## config.mk

```make
export PLATFORM = asap7
export DESIGN_NAME = io_host_bridge
export DESIGN_NICKNAME = d
export VERILOG_FILES = /design/src/rtl/io_bridge_pkg.sv /design/src/rtl/sync_fifo.sv /design/src/rtl/io_host_bridge.sv
export SDC_FILE = /design/constraint.sdc
export NUM_CORES = 1
export LEC_CHECK = 0
export ABC_AREA = 1
export ABC_CLOCK_PERIOD_IN_PS = 950
export BUFFER_PORTS_ARGS = -buffer_cell BUFx3_ASAP7_75t_R
export CAP_MARGIN = 20
export CORE_AREA = 1.5 1.5 23.8 19.6
export CORNER = WC
export CTS_CLUSTER_DIAMETER = 50
export DETAILED_ROUTE_END_ITERATION = 8
export DIE_AREA = 0 0 25.3 21.1
export GPL_TIMING_DRIVEN = 0
export MAX_ROUTING_LAYER = M5
export PLACE_DENSITY_LB_ADDON = 0.25
export SETUP_SLACK_MARGIN = 40.0
export SLEW_MARGIN = 10
export SYNTH_ARGS = -nofsm -noshare
export SYNTH_HDL_FRONTEND = slang
export SYNTH_SLANG_ARGS = --single-unit
export TNS_END_PERCENT = 10
```

## constraint.sdc

```tcl
# times in ps, capacitances in fF
create_clock -name CLK -period 950 [get_ports CLK]
set_input_delay 190 -clock CLK [delete_from_list [all_inputs] [get_ports CLK]]
set_output_delay 190 -clock CLK [all_outputs]
set_load 2 [all_outputs]
```

## src/rtl/io_bridge_pkg.sv

```systemverilog
// Shared definitions for the host/processor I/O bridge: word width,
// presentation state encoding and a saturating-increment helper.
package io_bridge_pkg;

  localparam int WORD_W = 16;
  localparam int DROP_W = 8;

  // Presentation register state: nothing offered, or a word offered.
  typedef enum logic {
    EMPTY  = 1'b0,
    LOADED = 1'b1
  } pres_state_e;

  // Increment that sticks at all-ones instead of wrapping.
  function automatic logic [DROP_W-1:0] sat_inc(input logic [DROP_W-1:0] v);
    return (v == {DROP_W{1'b1}}) ? v : v + DROP_W'(1);
  endfunction

endpackage

```

## src/rtl/sync_fifo.sv

```systemverilog
// Single-clock FIFO with combinational head read (no added read latency),
// registered occupancy count and full/empty flags derived from that count.
// Pushes while full and pops while empty are ignored; reset dominates both.
module sync_fifo
  import io_bridge_pkg::*;
#(
  parameter int DEPTH = 4,
  parameter int WIDTH = WORD_W
) (
  input  logic                   clk_i,
  input  logic                   rst_ni,
  input  logic                   push_i,
  input  logic [WIDTH-1:0]       data_i,
  input  logic                   pop_i,
  output logic [WIDTH-1:0]       data_o,
  output logic                   full_o,
  output logic                   empty_o,
  output logic [$clog2(DEPTH):0] count_o
);

  localparam int AW = $clog2(DEPTH);

  logic [WIDTH-1:0] mem_q [DEPTH];
  logic [AW-1:0]    wr_ptr_q, wr_ptr_d;
  logic [AW-1:0]    rd_ptr_q, rd_ptr_d;
  logic [AW:0]      count_q, count_d;
  logic             do_push, do_pop;

  assign full_o  = (count_q == (AW+1)'(DEPTH));
  assign empty_o = (count_q == '0);
  assign count_o = count_q;
  assign data_o  = mem_q[rd_ptr_q];

  assign do_push = rst_ni & push_i & ~full_o;
  assign do_pop  = rst_ni & pop_i & ~empty_o;

  // Next pointer/count values; pointers wrap naturally since DEPTH is 2^AW.
  always_comb begin
    wr_ptr_d = wr_ptr_q;
    rd_ptr_d = rd_ptr_q;
    count_d  = count_q;
    if (do_push) wr_ptr_d = wr_ptr_q + AW'(1);
    if (do_pop)  rd_ptr_d = rd_ptr_q + AW'(1);
    case ({do_push, do_pop})
      2'b10:   count_d = count_q + (AW+1)'(1);
      2'b01:   count_d = count_q - (AW+1)'(1);
      default: count_d = count_q;
    endcase
  end

  // Pointer and count registers with synchronous active-low reset.
  always_ff @(posedge clk_i) begin
    if (!rst_ni) begin
      wr_ptr_q <= '0;
      rd_ptr_q <= '0;
      count_q  <= '0;
    end else begin
      wr_ptr_q <= wr_ptr_d;
      rd_ptr_q <= rd_ptr_d;
      count_q  <= count_d;
    end
  end

  // Storage array; contents need no reset because the count guards reads.
  always_ff @(posedge clk_i) begin
    if (do_push) mem_q[wr_ptr_q] <= data_i;
  end

endmodule

```

## src/rtl/io_host_bridge.sv

```systemverilog
// Host <-> processor I/O bridge.
//  - Input path: host words queue in a FIFO and are presented one at a time
//    to the processor; in_ack retires the presented word.
//  - Output path: every change of the processor's main_output is captured
//    into a second FIFO that the host drains; words arriving while that FIFO
//    is full are dropped and flagged by the sticky overflow bit.
// Optional build macro IO_HOST_BRIDGE_DROPCNT_EN adds an 8-bit saturating
// drop_count output counting dropped capture words.
module io_host_bridge
  import io_bridge_pkg::*;
#(
  parameter int DEPTH = 4  // power of two, >= 2
) (
  input  logic              CLK,
  input  logic              reset,
  input  logic [WORD_W-1:0] host_in_data,
  input  logic              host_in_valid,
  output logic              host_in_ready,
  output logic [WORD_W-1:0] main_input,
  output logic              in_empty,
  input  logic              in_ack,
  input  logic [WORD_W-1:0] main_output,
  output logic [WORD_W-1:0] out_data,
  output logic              out_valid,
  input  logic              out_ready,
  output logic              overflow
`ifdef IO_HOST_BRIDGE_DROPCNT_EN
  ,
  output logic [DROP_W-1:0] drop_count
`endif
);

  localparam int CW = $clog2(DEPTH) + 1;

  // Input path signals
  logic [WORD_W-1:0] in_head;
  logic              in_full, in_fifo_empty, in_push, in_pop;
  logic [CW-1:0]     in_count;
  pres_state_e       state_q, state_d;
  logic [WORD_W-1:0] pres_q, pres_d;

  // Output path signals
  logic [WORD_W-1:0] prev_q;
  logic              out_full, out_fifo_empty, out_change, out_drop;
  logic [CW-1:0]     out_count;
  logic              overflow_q, overflow_d;

  // Counts are exported by the FIFO but this block only needs the flags.
  logic [2*CW-1:0]   unused_counts;
  assign unused_counts = {in_count, out_count};

  // ---------------- input path ----------------
  // Ready follows the registered full flag, so a same-cycle pop never frees
  // a slot for a push; held low throughout reset.
  assign host_in_ready = reset & ~in_full;
  assign in_push       = host_in_valid & host_in_ready;

  sync_fifo #(
    .DEPTH (DEPTH),
    .WIDTH (WORD_W)
  ) u_in_fifo (
    .clk_i   (CLK),
    .rst_ni  (reset),
    .push_i  (in_push),
    .data_i  (host_in_data),
    .pop_i   (in_pop),
    .data_o  (in_head),
    .full_o  (in_full),
    .empty_o (in_fifo_empty),
    .count_o (in_count)
  );

  // Presentation FSM: load the FIFO head when idle, reload on ack if more
  // words are waiting, otherwise fall back to EMPTY keeping the last value.
  always_comb begin
    state_d = state_q;
    pres_d  = pres_q;
    in_pop  = 1'b0;
    case (state_q)
      EMPTY: begin
        if (!in_fifo_empty) begin
          in_pop  = 1'b1;
          pres_d  = in_head;
          state_d = LOADED;
        end
      end
      LOADED: begin
        if (in_ack) begin
          if (!in_fifo_empty) begin
            in_pop = 1'b1;
            pres_d = in_head;
          end else begin
            state_d = EMPTY;
          end
        end
      end
      default: state_d = EMPTY;
    endcase
  end

  // Presentation state and register.
  always_ff @(posedge CLK) begin
    if (!reset) begin
      state_q <= EMPTY;
      pres_q  <= '0;
    end else begin
      state_q <= state_d;
      pres_q  <= pres_d;
    end
  end

  assign main_input = pres_q;
  assign in_empty   = (state_q == EMPTY);

  // ---------------- output path ----------------
  // A change is any cycle where main_output differs from last cycle's value.
  assign out_change = (main_output != prev_q);
  assign out_drop   = out_change & out_full;
  assign overflow_d = overflow_q | out_drop;

  sync_fifo #(
    .DEPTH (DEPTH),
    .WIDTH (WORD_W)
  ) u_out_fifo (
    .clk_i   (CLK),
    .rst_ni  (reset),
    .push_i  (out_change),
    .data_i  (main_output),
    .pop_i   (out_ready),
    .data_o  (out_data),
    .full_o  (out_full),
    .empty_o (out_fifo_empty),
    .count_o (out_count)
  );

  assign out_valid = ~out_fifo_empty;

  // Previous-value register and sticky overflow flag.
  always_ff @(posedge CLK) begin
    if (!reset) begin
      prev_q     <= '0;
      overflow_q <= 1'b0;
    end else begin
      prev_q     <= main_output;
      overflow_q <= overflow_d;
    end
  end

  assign overflow = overflow_q;

`ifdef IO_HOST_BRIDGE_DROPCNT_EN
  logic [DROP_W-1:0] drop_cnt_q, drop_cnt_d;

  assign drop_cnt_d = out_drop ? sat_inc(drop_cnt_q) : drop_cnt_q;

  // Saturating count of dropped capture words.
  always_ff @(posedge CLK) begin
    if (!reset) begin
      drop_cnt_q <= '0;
    end else begin
      drop_cnt_q <= drop_cnt_d;
    end
  end

  assign drop_count = drop_cnt_q;
`else
  // No drop counter in this build; overflow alone reports lost words.
`endif

endmodule

```

==> qor.csv, run 1 <==
stage;metric;value;unit
place;hpwl;1830;um
clock_network;cts-htree-levels;4;
synthesis;synth_cell_types;28;
global_routing;grt_remaining_overflow;0;
sta;rsz0062_at_grt;false;
worst_setup_path;reg2reg_to;u_in_fifo.mem_q[3][6]$_DFFE_PP_;
synthesis;synth_most_common_cell;DFFHQNx1;
hold_path;hold_path.class;register to register;
clock_network;cts_tree;done;
sta;setup_viol;0;
sta;period_share;71.2;%
worst_setup_path;rr_worst_depth;9;
synthesis;yosys.area.top_type;DFFHQNx1;
detailed_routing;antenna_left;0;
sta;relSlewSlack;58.7;%
place;dpl.cell_count;1029;
detailed_routing;avgViaCountPerCell;6.72;
place;port_buffers;56;
synthesis;synth_top_area_share;44.7;%
finish;drive_above_1_share;28.7;%
global_routing;grt_pass1_vias;6691;
synthesis;yosysSeqAreaShare;44.7;%
pwr;switching_share;29.1;%
synthesis;synthesis.nets;878;
worst_setup_path;required;760;ps
clock_network;cts_root_buffer;BUFx8;
finish;n_fill_cell;1846;
global_routing;grt_pass1_wl;3750;um
pwr;power.switching;0.000219;W
worst_setup_path;worstSetupPathType;register to primary output;
detailed_routing;wl_per_cell;2.32;um
synthesis;synth_commonest_cells;DFFHQNx1 (180), AO21x1 (167), NAND2x1 (103);
hold_path;min_from;u_out_fifo.mem_q[2][10]$_DFFE_PP_;
finish;fin_nets;953;
floorplan;die_w;25.3;um
worst_setup_path;path_max_fanout;10;
worst_setup_path;start_kind;register;
clock_network;clkSinkCount;180;
clock_network;numCtsBuffers;17;
pwr;ir_drop;1.38;mV
sta;timing.fmax;1480;MHz
synthesis;yosys-top-cells-area;DFFHQNx1 (45%), AO21x1 (12%), NAND2x1 (7.7%), OAI21x1 (5.3%), OA21x2 (4.6%);
global_routing;grt_max_degree;17;
clock_network;holdBufCountCts;0;
pwr;p_comb_share;31.2;%
floorplan;io_pins;73;
detailed_routing;vias;7131;
finish;stdcell_count;1061;
sta;drv_slew;0;
sta;setup_tns;0;ps
pwr;internal-power;0.000532;W
global_routing;grtUsageTotal;7.40;%
clock_network;ctsResizeCount;0;
floorplan;die_area;534;um^2
sta;fin_crit;676;ps
sta;setup_ws;274;ps
hold_path;hold_depth;1;
hold_path;hold_path_end;u_out_fifo.mem_q[2][10]$_DFFE_PP_;
synthesis;syn_area;118;um^2
pwr;clockPowerShare;26.4;%
synthesis;synth_area_per_cell;0.140;um^2
place;gp_congestion;0.568;
run_status;status;complete, no violations;
clock_network;insertion_delay;114;ps
floorplan;rows;66;
synthesis;ys.warnings.count;1;
floorplan;start_util;29.6;%
finish;multi_input_area;56.1;um^2
pwr;power_density;5620;mW/mm^2
detailed_routing;routed_wirelength;2460;um
clock_network;clockBufferDepth;2;
sta;fin_skew;9.22;ps
clock_network;path_clk_slew;20;ps
pwr;seqPwrFrac;42.4;%
sta;hold_viol;0;
finish;syn_to_final_growth;13.9;%
finish;register_area;52.5;um^2
finish;antenna_cells;0;
sta;worst_slew_pin_slew;132;ps
pwr;leakagePower;1640;nW
place;place_ws;346;ps
synthesis;synthFlopType;DFFHQNx1;
worst_setup_path;r2r_setup_slack;465;ps
clock_network;post-cts-setup-buffers;0;
floorplan;coreArea;396;um^2
worst_setup_path;cp-end-kind;primary output;
worst_setup_path;critPathArrivalTime;486;ps
synthesis;ys_seq_elements;180;
detailed_routing;drc;0;
floorplan;die_h;21.1;um
run;cap_violations;0;
detailed_routing;drt_iter0_markers;100;
detailed_routing;first_pass_iters;4;
synthesis;synth_cells;841;
synthesis;synthArstFlopShare;0;%
worst_setup_path;reg2reg_from;u_in_fifo.count_o[0]$_SDFFE_PN0P_;
flip-flops by register name, indices dropped and copies added, names as in the netlist, 3 cells and up, named ones only:
| name | count |
|---|---|
| main_input | 16 |
| prev_q | 16 |
| u_in_fifo.count_o | 3 |
| u_in_fifo.mem_q | 64 |
| u_out_fifo.count_o | 3 |
| u_out_fifo.mem_q | 64 |
cell type report:
| class | count | share of cell area [%] |
|---|---|---|
| Buffer | 65 | 5.34 |
| Clock buffer | 28 | 5.46 |
| Clock inverter | 4 | 0.218 |
| Inverter | 41 | 1.36 |
| Multi-Input combinational cell | 555 | 41.9 |
| Sequential cell | 180 | 39.2 |
| Tap cell | 132 | 2.88 |
| Timing Repair Buffer | 56 | 3.66 |
metrics by stage:
stage                     hold slack (ps)  total power (W)  utilization [%]  area [um^2]
final                                75.2         0.000753             33.8          134
after global routing                 77.4         0.000780             33.8          134
after global placement               75.5         0.000561             31.8          126
after detailed placement             76.0         0.000562             31.8          126
after floorplan                      73.7         0.000514                -          118
after CTS                            76.2         0.000759             33.8          134
layer usage:
layer,wire (um),up-vias,GRT usage [%]
M4,120,78,1.78
M6,0,0,-
M1,-,2897,-
M7,0,-,-
M2,1100,3922,13.4
M3,1120,234,10.4
M5,129,0,2.46
critical path, stage by stage (launching register included):
cell and delay, ps:
DFFHQNx1 118, INVx1 59, BUFx2 62, AO21x1 41, AO21x1 40, NAND2x1 21
BUFx3 30
worst max-delay path by stage:
stage | start | end | slack [ps] | cells after the start
2_1_floorplan | main_output[10] | u_out_fifo.mem_q[2][10]$_DFFE_PP_ | 395 | 11
3_3_place_gp | main_output[10] | u_out_fifo.mem_q[3][10]$_DFFE_PP_ | 349 | 10
3_5_place_dp | main_output[1] | u_out_fifo.mem_q[3][9]$_DFFE_PP_ | 346 | 10
4_1_cts | register | out_data[8] | 259 | 6
5_1_grt | register | out_data[8] | 241 | 6
6_report | register | out_data[9] | 274 | 6
power by group through the flow:
stage | clock (W) | combinational, W | sequential (W)
after detailed placement | 0 | 0.000238 | 0.000325
after global routing | 0.000208 | 0.000249 | 0.000323
after floorplan | 0 | 0.000194 | 0.000320
final | 0.000199 | 0.000235 | 0.000319
after global placement | 0 | 0.000237 | 0.000325
after CTS | 0.000202 | 0.000238 | 0.000320
cells by family (layout without fill, tap and decap cells):
| kind of cell | after synthesis | count (layout) | synth area share, % |
|---|---|---|---|
| compound gates | 294 | 294 | 25.2 |
| simple gates | 243 | 243 | 19.9 |
| flops | 180 | 180 | 44.7 |
| buf+inv | 106 | 194 | 7.63 |
| xor+xnor | 18 | 18 | 2.66 |
cells in the final DEF (no fill, tap or decap), types with 4 or more instances in the layout:
master    instances
BUFx10            6
BUFx16f          16
OA21x2           53
AO21x1          167
AND3x1           29
XOR2x1           16
OAI21x1          53
NOR2x1           49
BUFx2            35
BUFx6f           20
BUFx12f           4
INVx3             5
OR3x1             4
DFFHQNx1        180
INVx1            40
BUFx3            63
NAND2x1         103
AND2x2           20
AOI211x1         16
NAND2x2          31
No activity file was read; power rests on OpenSTA's default activity.
==> run 2, diff against run 1 <==
--- a/config.mk
+++ b/config.mk
@@ -6,7 +6,7 @@
 export NUM_CORES = 1
 export LEC_CHECK = 0
 export ABC_AREA = 1
-export ABC_CLOCK_PERIOD_IN_PS = 950
+export ABC_CLOCK_PERIOD_IN_PS = 665
 export BUFFER_PORTS_ARGS = -buffer_cell BUFx3_ASAP7_75t_R
 export CAP_MARGIN = 20
 export CORE_AREA = 1.5 1.5 23.8 19.6
==> constraint.sdc (replaced) <==
# times in ps, capacitances in fF
create_clock -name CLK -period 665 [get_ports CLK]
set_input_delay 133 -clock CLK [delete_from_list [all_inputs] [get_ports CLK]]
set_output_delay 133 -clock CLK [all_outputs]
set_load 2 [all_outputs]
==> qor.csv, run 2 (synthesized netlist as in run 1, its figures left out) <==
stage;metric;value;unit
run_status;status;complete, no violations;
sta;setup_ws;69.1;ps
clock_network;post-cts-setup-buffers;0;
place;port_buffers;56;
place;gp_congestion;0.568;
finish;layout_common_cells;DFFHQNx1 (179), AO21x1 (167), NAND2x1 (103);
clock_network;cts_root_buffer;BUFx8;
detailed_routing;antenna_left;0;
worst_setup_path;cp-end-kind;primary output;
floorplan;die_w;25.3;um
worst_setup_path;start_kind;register;
hold_path;hold_depth;3;
sta;setup_tns;0;ps
sta;period_share;89.6;%
detailed_routing;wl_per_cell;2.32;um
finish;syn_to_final_growth;13.9;%
finish;register_area;52.5;um^2
sta;timing.fmax;1680;MHz
pwr;leakagePower;1640;nW
pwr;ir_drop;1.97;mV
worst_setup_path;required;532;ps
hold_path;hold_path_end;u_out_fifo.mem_q[2][7]$_DFFE_PP_;
detailed_routing;vias;7125;
detailed_routing;avgViaCountPerCell;6.72;
clock_network;holdBufCountCts;0;
sta;rsz0062_at_grt;false;
detailed_routing;drc;0;
finish;fin_nets;953;
detailed_routing;drt_iter0_markers;108;
floorplan;rows;66;
hold_path;min_from;main_output[7];
hold_path;hold_path.class;primary input to register;
sta;drv_slew;0;
worst_setup_path;r2r_setup_slack;179;ps
clock_network;clockBufferDepth;2;
sta;fin_skew;9.21;ps
worst_setup_path;reg2reg_from;u_in_fifo.count_o[0]$_SDFFE_PN0P_;
global_routing;grtUsageTotal;7.40;%
worst_setup_path;reg2reg_to;u_in_fifo.mem_q[3][2]$_DFFE_PP_;
worst_setup_path;rr_worst_depth;9;
floorplan;coreArea;396;um^2
floorplan;die_area;534;um^2
detailed_routing;first_pass_iters;4;
clock_network;cts_tree;done;
clock_network;clkSinkCount;180;
place;place_ws;118;ps
floorplan;start_util;29.6;%
clock_network;cts-htree-levels;4;
finish;drive_above_1_share;28.8;%
finish;post-route-util;33.8;%
global_routing;grt_pass1_wl;3750;um
sta;timing.hold.ws;53.1;ps
place;hpwl;1830;um
run;cap_violations;0;
sta;hold_viol;0;
detailed_routing;routed_wirelength;2460;um
finish;layout_commonest_cell;DFFHQNx1;
global_routing;grt_remaining_overflow;0;
clock_network;insertion_delay;114;ps
global_routing;grt_max_degree;17;
finish;antenna_cells;0;
clock_network;path_clk_slew;20;ps
pwr;power_density;8030;mW/mm^2
floorplan;die_h;21.1;um
clock_network;numCtsBuffers;17;
worst_setup_path;critPathArrivalTime;463;ps
finish;n_fill_cell;1845;
global_routing;grt_pass1_vias;6690;
finish;reg_top3;u_in_fifo.mem_q: 64 flops, u_out_fifo.mem_q: 64 flops;
worst_setup_path;path_max_fanout;10;
sta;relSlewSlack;57.7;%
sta;setup_viol;0;
floorplan;io_pins;73;
finish;design_area;134;um^2
sta;fin_crit;596;ps
worst_setup_path;worstSetupPathType;register to primary output;
place;placed_area;126;um^2
finish;multi_input_area;56.1;um^2
sta;worst_slew_pin_slew;135;ps
[run 2: cell types whose count changed in the layout (fill, tap and decap cells not counted)]
cell	before	now
DFFHQNx1	180	179
DFFHQNx2	0	1
[run 2: power by group]
group          total [W]  leakage, nW  switching (W)  internal (W)
logic           0.000335          927       0.000156      0.000178
clock network   0.000284          161       0.000101      0.000183
registers       0.000456          550      0.0000558      0.000399
[run 2: final cells by class]
type                       count  area share, %
buffer                        65           5.34
clock buffer                  28           5.46
clock inverter                 4          0.218
inverter                      41           1.36
multi-input combinational    555           41.9
sequential                   180           39.2
tap                          132           2.88
timing repair buffer          56           3.66
[run 2: repair_timing]
action | in CTS | in global routing
hold endpoints to repair | 0 | 0
endpoints found under the setup margin | 9 | 0
resized for setup | 1 | 0
[run 2: worst max-delay path: stages (launching register included)]
cell and delay, ps:
DFFHQNx2 108, INVx1 48, BUFx2 59, AO21x1 41
AO21x1 40, NAND2x1 21, BUFx3 30
[run 2: through the flow]
| stage | std cells | total power (W) |
|---|---|---|
| 2_1_floorplan | 841 | 0.000733 |
| 3_3_place_gp | 1029 | 0.000801 |
| 3_5_place_dp | 1029 | 0.000803 |
| 4_1_cts | 1061 | 0.00108 |
| 5_1_grt | 1061 | 0.00111 |
| 6_report | 1061 | 0.00107 |
[run 2: routing by layer]
layer / vias up / routed length [um] / share of wire, % / track usage [%]
M4: 80 / 111 / 4.5 / 1.78
M2: 3917 / 1100 / 45 / 13.4
M3: 231 / 1120 / 45 / 10.4
M7: - / 0 / 0 / -
M1: 2897 / - / - / -
M5: 0 / 129 / 5.2 / 2.46
M6: 0 / 0 / 0 / -
[run 2: how the worst max path moves through the flow]
stage                     from                           endpoint  slack, ps  cells past startpoint
5_1_grt               register                        out_data[8]         41                      6
4_1_cts               register                        out_data[8]         57                      6
6_report              register                        out_data[9]         69                      6
3_5_place_dp    main_output[1]   u_out_fifo.mem_q[3][9]$_DFFE_PP_        118                     10
2_1_floorplan  main_output[10]  u_out_fifo.mem_q[2][10]$_DFFE_PP_        167                     11
3_3_place_gp   main_output[10]  u_out_fifo.mem_q[3][10]$_DFFE_PP_        121                     10
==> run 3, diff against run 2 <==
--- a/config.mk
+++ b/config.mk
@@ -5,15 +5,15 @@
 export SDC_FILE = /design/constraint.sdc
 export NUM_CORES = 1
 export LEC_CHECK = 0
-export ABC_AREA = 1
+export ABC_AREA = 0
 export ABC_CLOCK_PERIOD_IN_PS = 665
 export BUFFER_PORTS_ARGS = -buffer_cell BUFx3_ASAP7_75t_R
 export CAP_MARGIN = 20
-export CORE_AREA = 1.5 1.5 23.8 19.6
+export CORE_AREA = 1.5 1.5 23.7 19.5
 export CORNER = WC
 export CTS_CLUSTER_DIAMETER = 50
 export DETAILED_ROUTE_END_ITERATION = 8
-export DIE_AREA = 0 0 25.3 21.1
+export DIE_AREA = 0 0 25.2 21
 export GPL_TIMING_DRIVEN = 0
 export MAX_ROUTING_LAYER = M5
 export PLACE_DENSITY_LB_ADDON = 0.25
==> qor.csv, run 3 <==
stage;metric;value;unit
run_status;status;complete, no violations;
worst_setup_path;required;532;ps
detailed_routing;wl_per_cell;2.30;um
pwr;power_density;7540;mW/mm^2
synthesis;ys_seq_elements;180;
synthesis;yosysSeqAreaShare;45.0;%
finish;layout_commonest_cell;DFFHQNx1;
sta;timing.hold.ws;51.0;ps
floorplan;io_pins;73;
clock_network;cts-htree-levels;4;
sta;timing.fmax;1650;MHz
finish;fin_nets;1019;
finish;n_fill_cell;1836;
detailed_routing;drt_iter0_markers;180;
finish;layout_common_cells;DFFHQNx1 (179), NAND2x1 (136), AO21x1 (99);
worst_setup_path;crit_path_top_delay_cell;DFFHQNx1;
place;placed_area;127;um^2
synthesis;ys.warnings.count;1;
pwr;ir_drop;2.42;mV
synthesis;synth_area_per_cell;0.131;um^2
floorplan;rows;66;
clock_network;cts_root_buffer;BUFx8;
sta;period_share;91.4;%
detailed_routing;first_pass_iters;3;
finish;design_area;136;um^2
clock_network;ctsResizeCount;0;
sta;worst_slew_pin_slew;111;ps
run;cap_violations;0;
worst_setup_path;worstSetupPathType;register to primary output;
worst_setup_path;cp-end-kind;primary output;
synthesis;synth_cells;892;
synthesis;synthesis.nets;929;
finish;drive_above_1_share;34.1;%
finish;antenna_cells;0;
global_routing;grt_pass1_wl;3910;um
detailed_routing;routed_wirelength;2600;um
floorplan;coreArea;395;um^2
sta;setup_viol;0;
synthesis;synthFlopType;DFFHQNx1;
sta;fin_skew;11.2;ps
detailed_routing;vias;7628;
hold_path;hold_path.class;primary input to register;
floorplan;die_h;21;um
synthesis;yosys.area.top_type;DFFHQNx1;
worst_setup_path;cp_cell_sequence;BUFx2 > BUFx2 > NAND2x1 > OA211x2 > AO21x1 > BUFx3;
worst_setup_path;path_max_fanout;10;
place;hpwl;1800;um
place;gp_congestion;0.572;
clock_network;holdBufCountCts;0;
synthesis;synth_most_common_cell;DFFHQNx1;
pwr;leakagePower;1640;nW
global_routing;grt_pass1_vias;6880;
clock_network;numCtsBuffers;17;
sta;setup_tns;0;ps
clock_network;clkSinkCount;180;
worst_setup_path;critPathArrivalTime;475;ps
worst_setup_path;slowest_delay;79;ps
clock_network;cts_tree;done;
clock_network;post-cts-setup-buffers;0;
synthesis;yosys-top-cells-area;DFFHQNx1 (45%), NAND2x1 (10%), AO21x1 (7.4%), NOR2x1 (6.2%), OA21x2 (6.0%);
clock_network;insertion_delay;117;ps
place;port_buffers;71;
worst_setup_path;start_kind;register;
floorplan;die_w;25.2;um
sta;fin_crit;608;ps
global_routing;grt_remaining_overflow;0;
synthesis;synth_cell_types;28;
global_routing;grt_max_degree;18;
synthesis;synth_commonest_cells;DFFHQNx1 (180), NAND2x1 (136), AO21x1 (99);
synthesis;synth_top_area_share;45.0;%
clock_network;path_clk_slew;22;ps
sta;rsz0062_at_grt;true;
sta;relSlewSlack;65.2;%
finish;syn_to_final_growth;16.6;%
floorplan;die_area;529;um^2
worst_setup_path;crit_top_cell;BUFx2;
floorplan;start_util;29.5;%
detailed_routing;antenna_left;0;
clock_network;clockBufferDepth;2;
synthesis;syn_area;117;um^2
synthesis;synthArstFlopShare;0;%
global_routing;grtUsageTotal;7.88;%
sta;drv_slew;0;
detailed_routing;avgViaCountPerCell;6.77;
finish;reg_top3;u_in_fifo.mem_q: 64 flops, u_out_fifo.mem_q: 64 flops;
detailed_routing;drc;0;
sta;hold_viol;0;
[run 3: changes by cell type after synthesis, moves of 8 or more]
cell      change
AO21x1       -68
XOR2x1        -8
OR3x1        +15
OA211x2      +50
XNOR2x2       +8
AOI211x1     -16
NAND2x1      +33
INVx1        +53
AND2x2        +8
NAND2x2      -31
OA21x2       +16
OAI21x1      -48
NOR2x1       +34
BUFx6f       -19
[run 3: worst paths after layout]
| path | startpoint | end | slack, ps | cells past startpoint |
|---|---|---|---|---|
| min reg2reg | overflow$_SDFF_PN0_ | overflow$_SDFF_PN0_ | 80 | 1 |
| max | register | out_data[11] | 57 | 6 |
| min | host_in_data[1] | u_in_fifo.mem_q[2][1]$_DFFE_PP_ | 51 | 2 |
| max reg2reg | u_in_fifo.count_o[0]$_SDFFE_PN0P_ | u_in_fifo.mem_q[0][13]$_DFFE_PP_ | 200 | 7 |
[run 3: worst max-delay path: cells and delay by family, from the launching register on]
family / cells / cell delay, ps
simple gates: 1 / 20
compound gates: 2 / 97
flops: 1 / 79
buf+inv: 3 / 161
[run 3: logic make-up after synthesis]
logic type | count (synthesis) | synth area share [%]
buffers and inverters | 150 | 7.81
AOI/OAI and AO/OA | 231 | 20.2
DFF | 180 | 45.0
xor gates and xnor gates | 25 | 3.54
and+or+nand+nor | 306 | 23.4
[run 3: routing by layer]
metal / vias up / routed length (um) / global-route usage, %
M6: 0 / 0 / -
M1: 3054 / - / -
M7: - / 0 / -
M2: 4197 / 1270 / 15.9
M4: 76 / 153 / 1.74
M5: 0 / 108 / 2.05
M3: 301 / 1060 / 10.1
[run 3: where the power goes]
group / total [W] / internal, W / switching, W
sequential: 0.000417 / 0.000367 / 0.0000496
combinational: 0.000294 / 0.000168 / 0.000125
clock: 0.000313 / 0.000196 / 0.000116
total: 0.00102 / 0.000731 / 0.000291
[run 3: layout make-up]
| type | count | area, um^2 | area share, % |
|---|---|---|---|
| Sequential cell | 180 | 52.5 | 38.7 |
| Timing Repair Buffer | 71 | 6.21 | 4.57 |
| Multi-Input combinational cell | 562 | 55.0 | 40.5 |
| Clock inverter | 9 | 1.87 | 1.37 |
| Buffer | 57 | 5.04 | 3.71 |
| Inverter | 93 | 4.07 | 2.99 |
| Tap cell | 132 | 3.85 | 2.83 |
| Clock buffer | 23 | 7.33 | 5.40 |
[run 3: stage by stage]
step | std cells | power [W] | utilization, % | worst slack (ps)
2_1_floorplan | 892 | 0.000653 | - | 214
3_3_place_gp | 1095 | 0.000720 | 32.1 | 148
3_5_place_dp | 1095 | 0.000721 | 32.1 | 146
4_1_cts | 1127 | 0.00103 | 34.4 | 41.3
5_1_grt | 1127 | 0.00106 | 34.4 | 38.1
6_report | 1127 | 0.00102 | 34.4 | 57.4
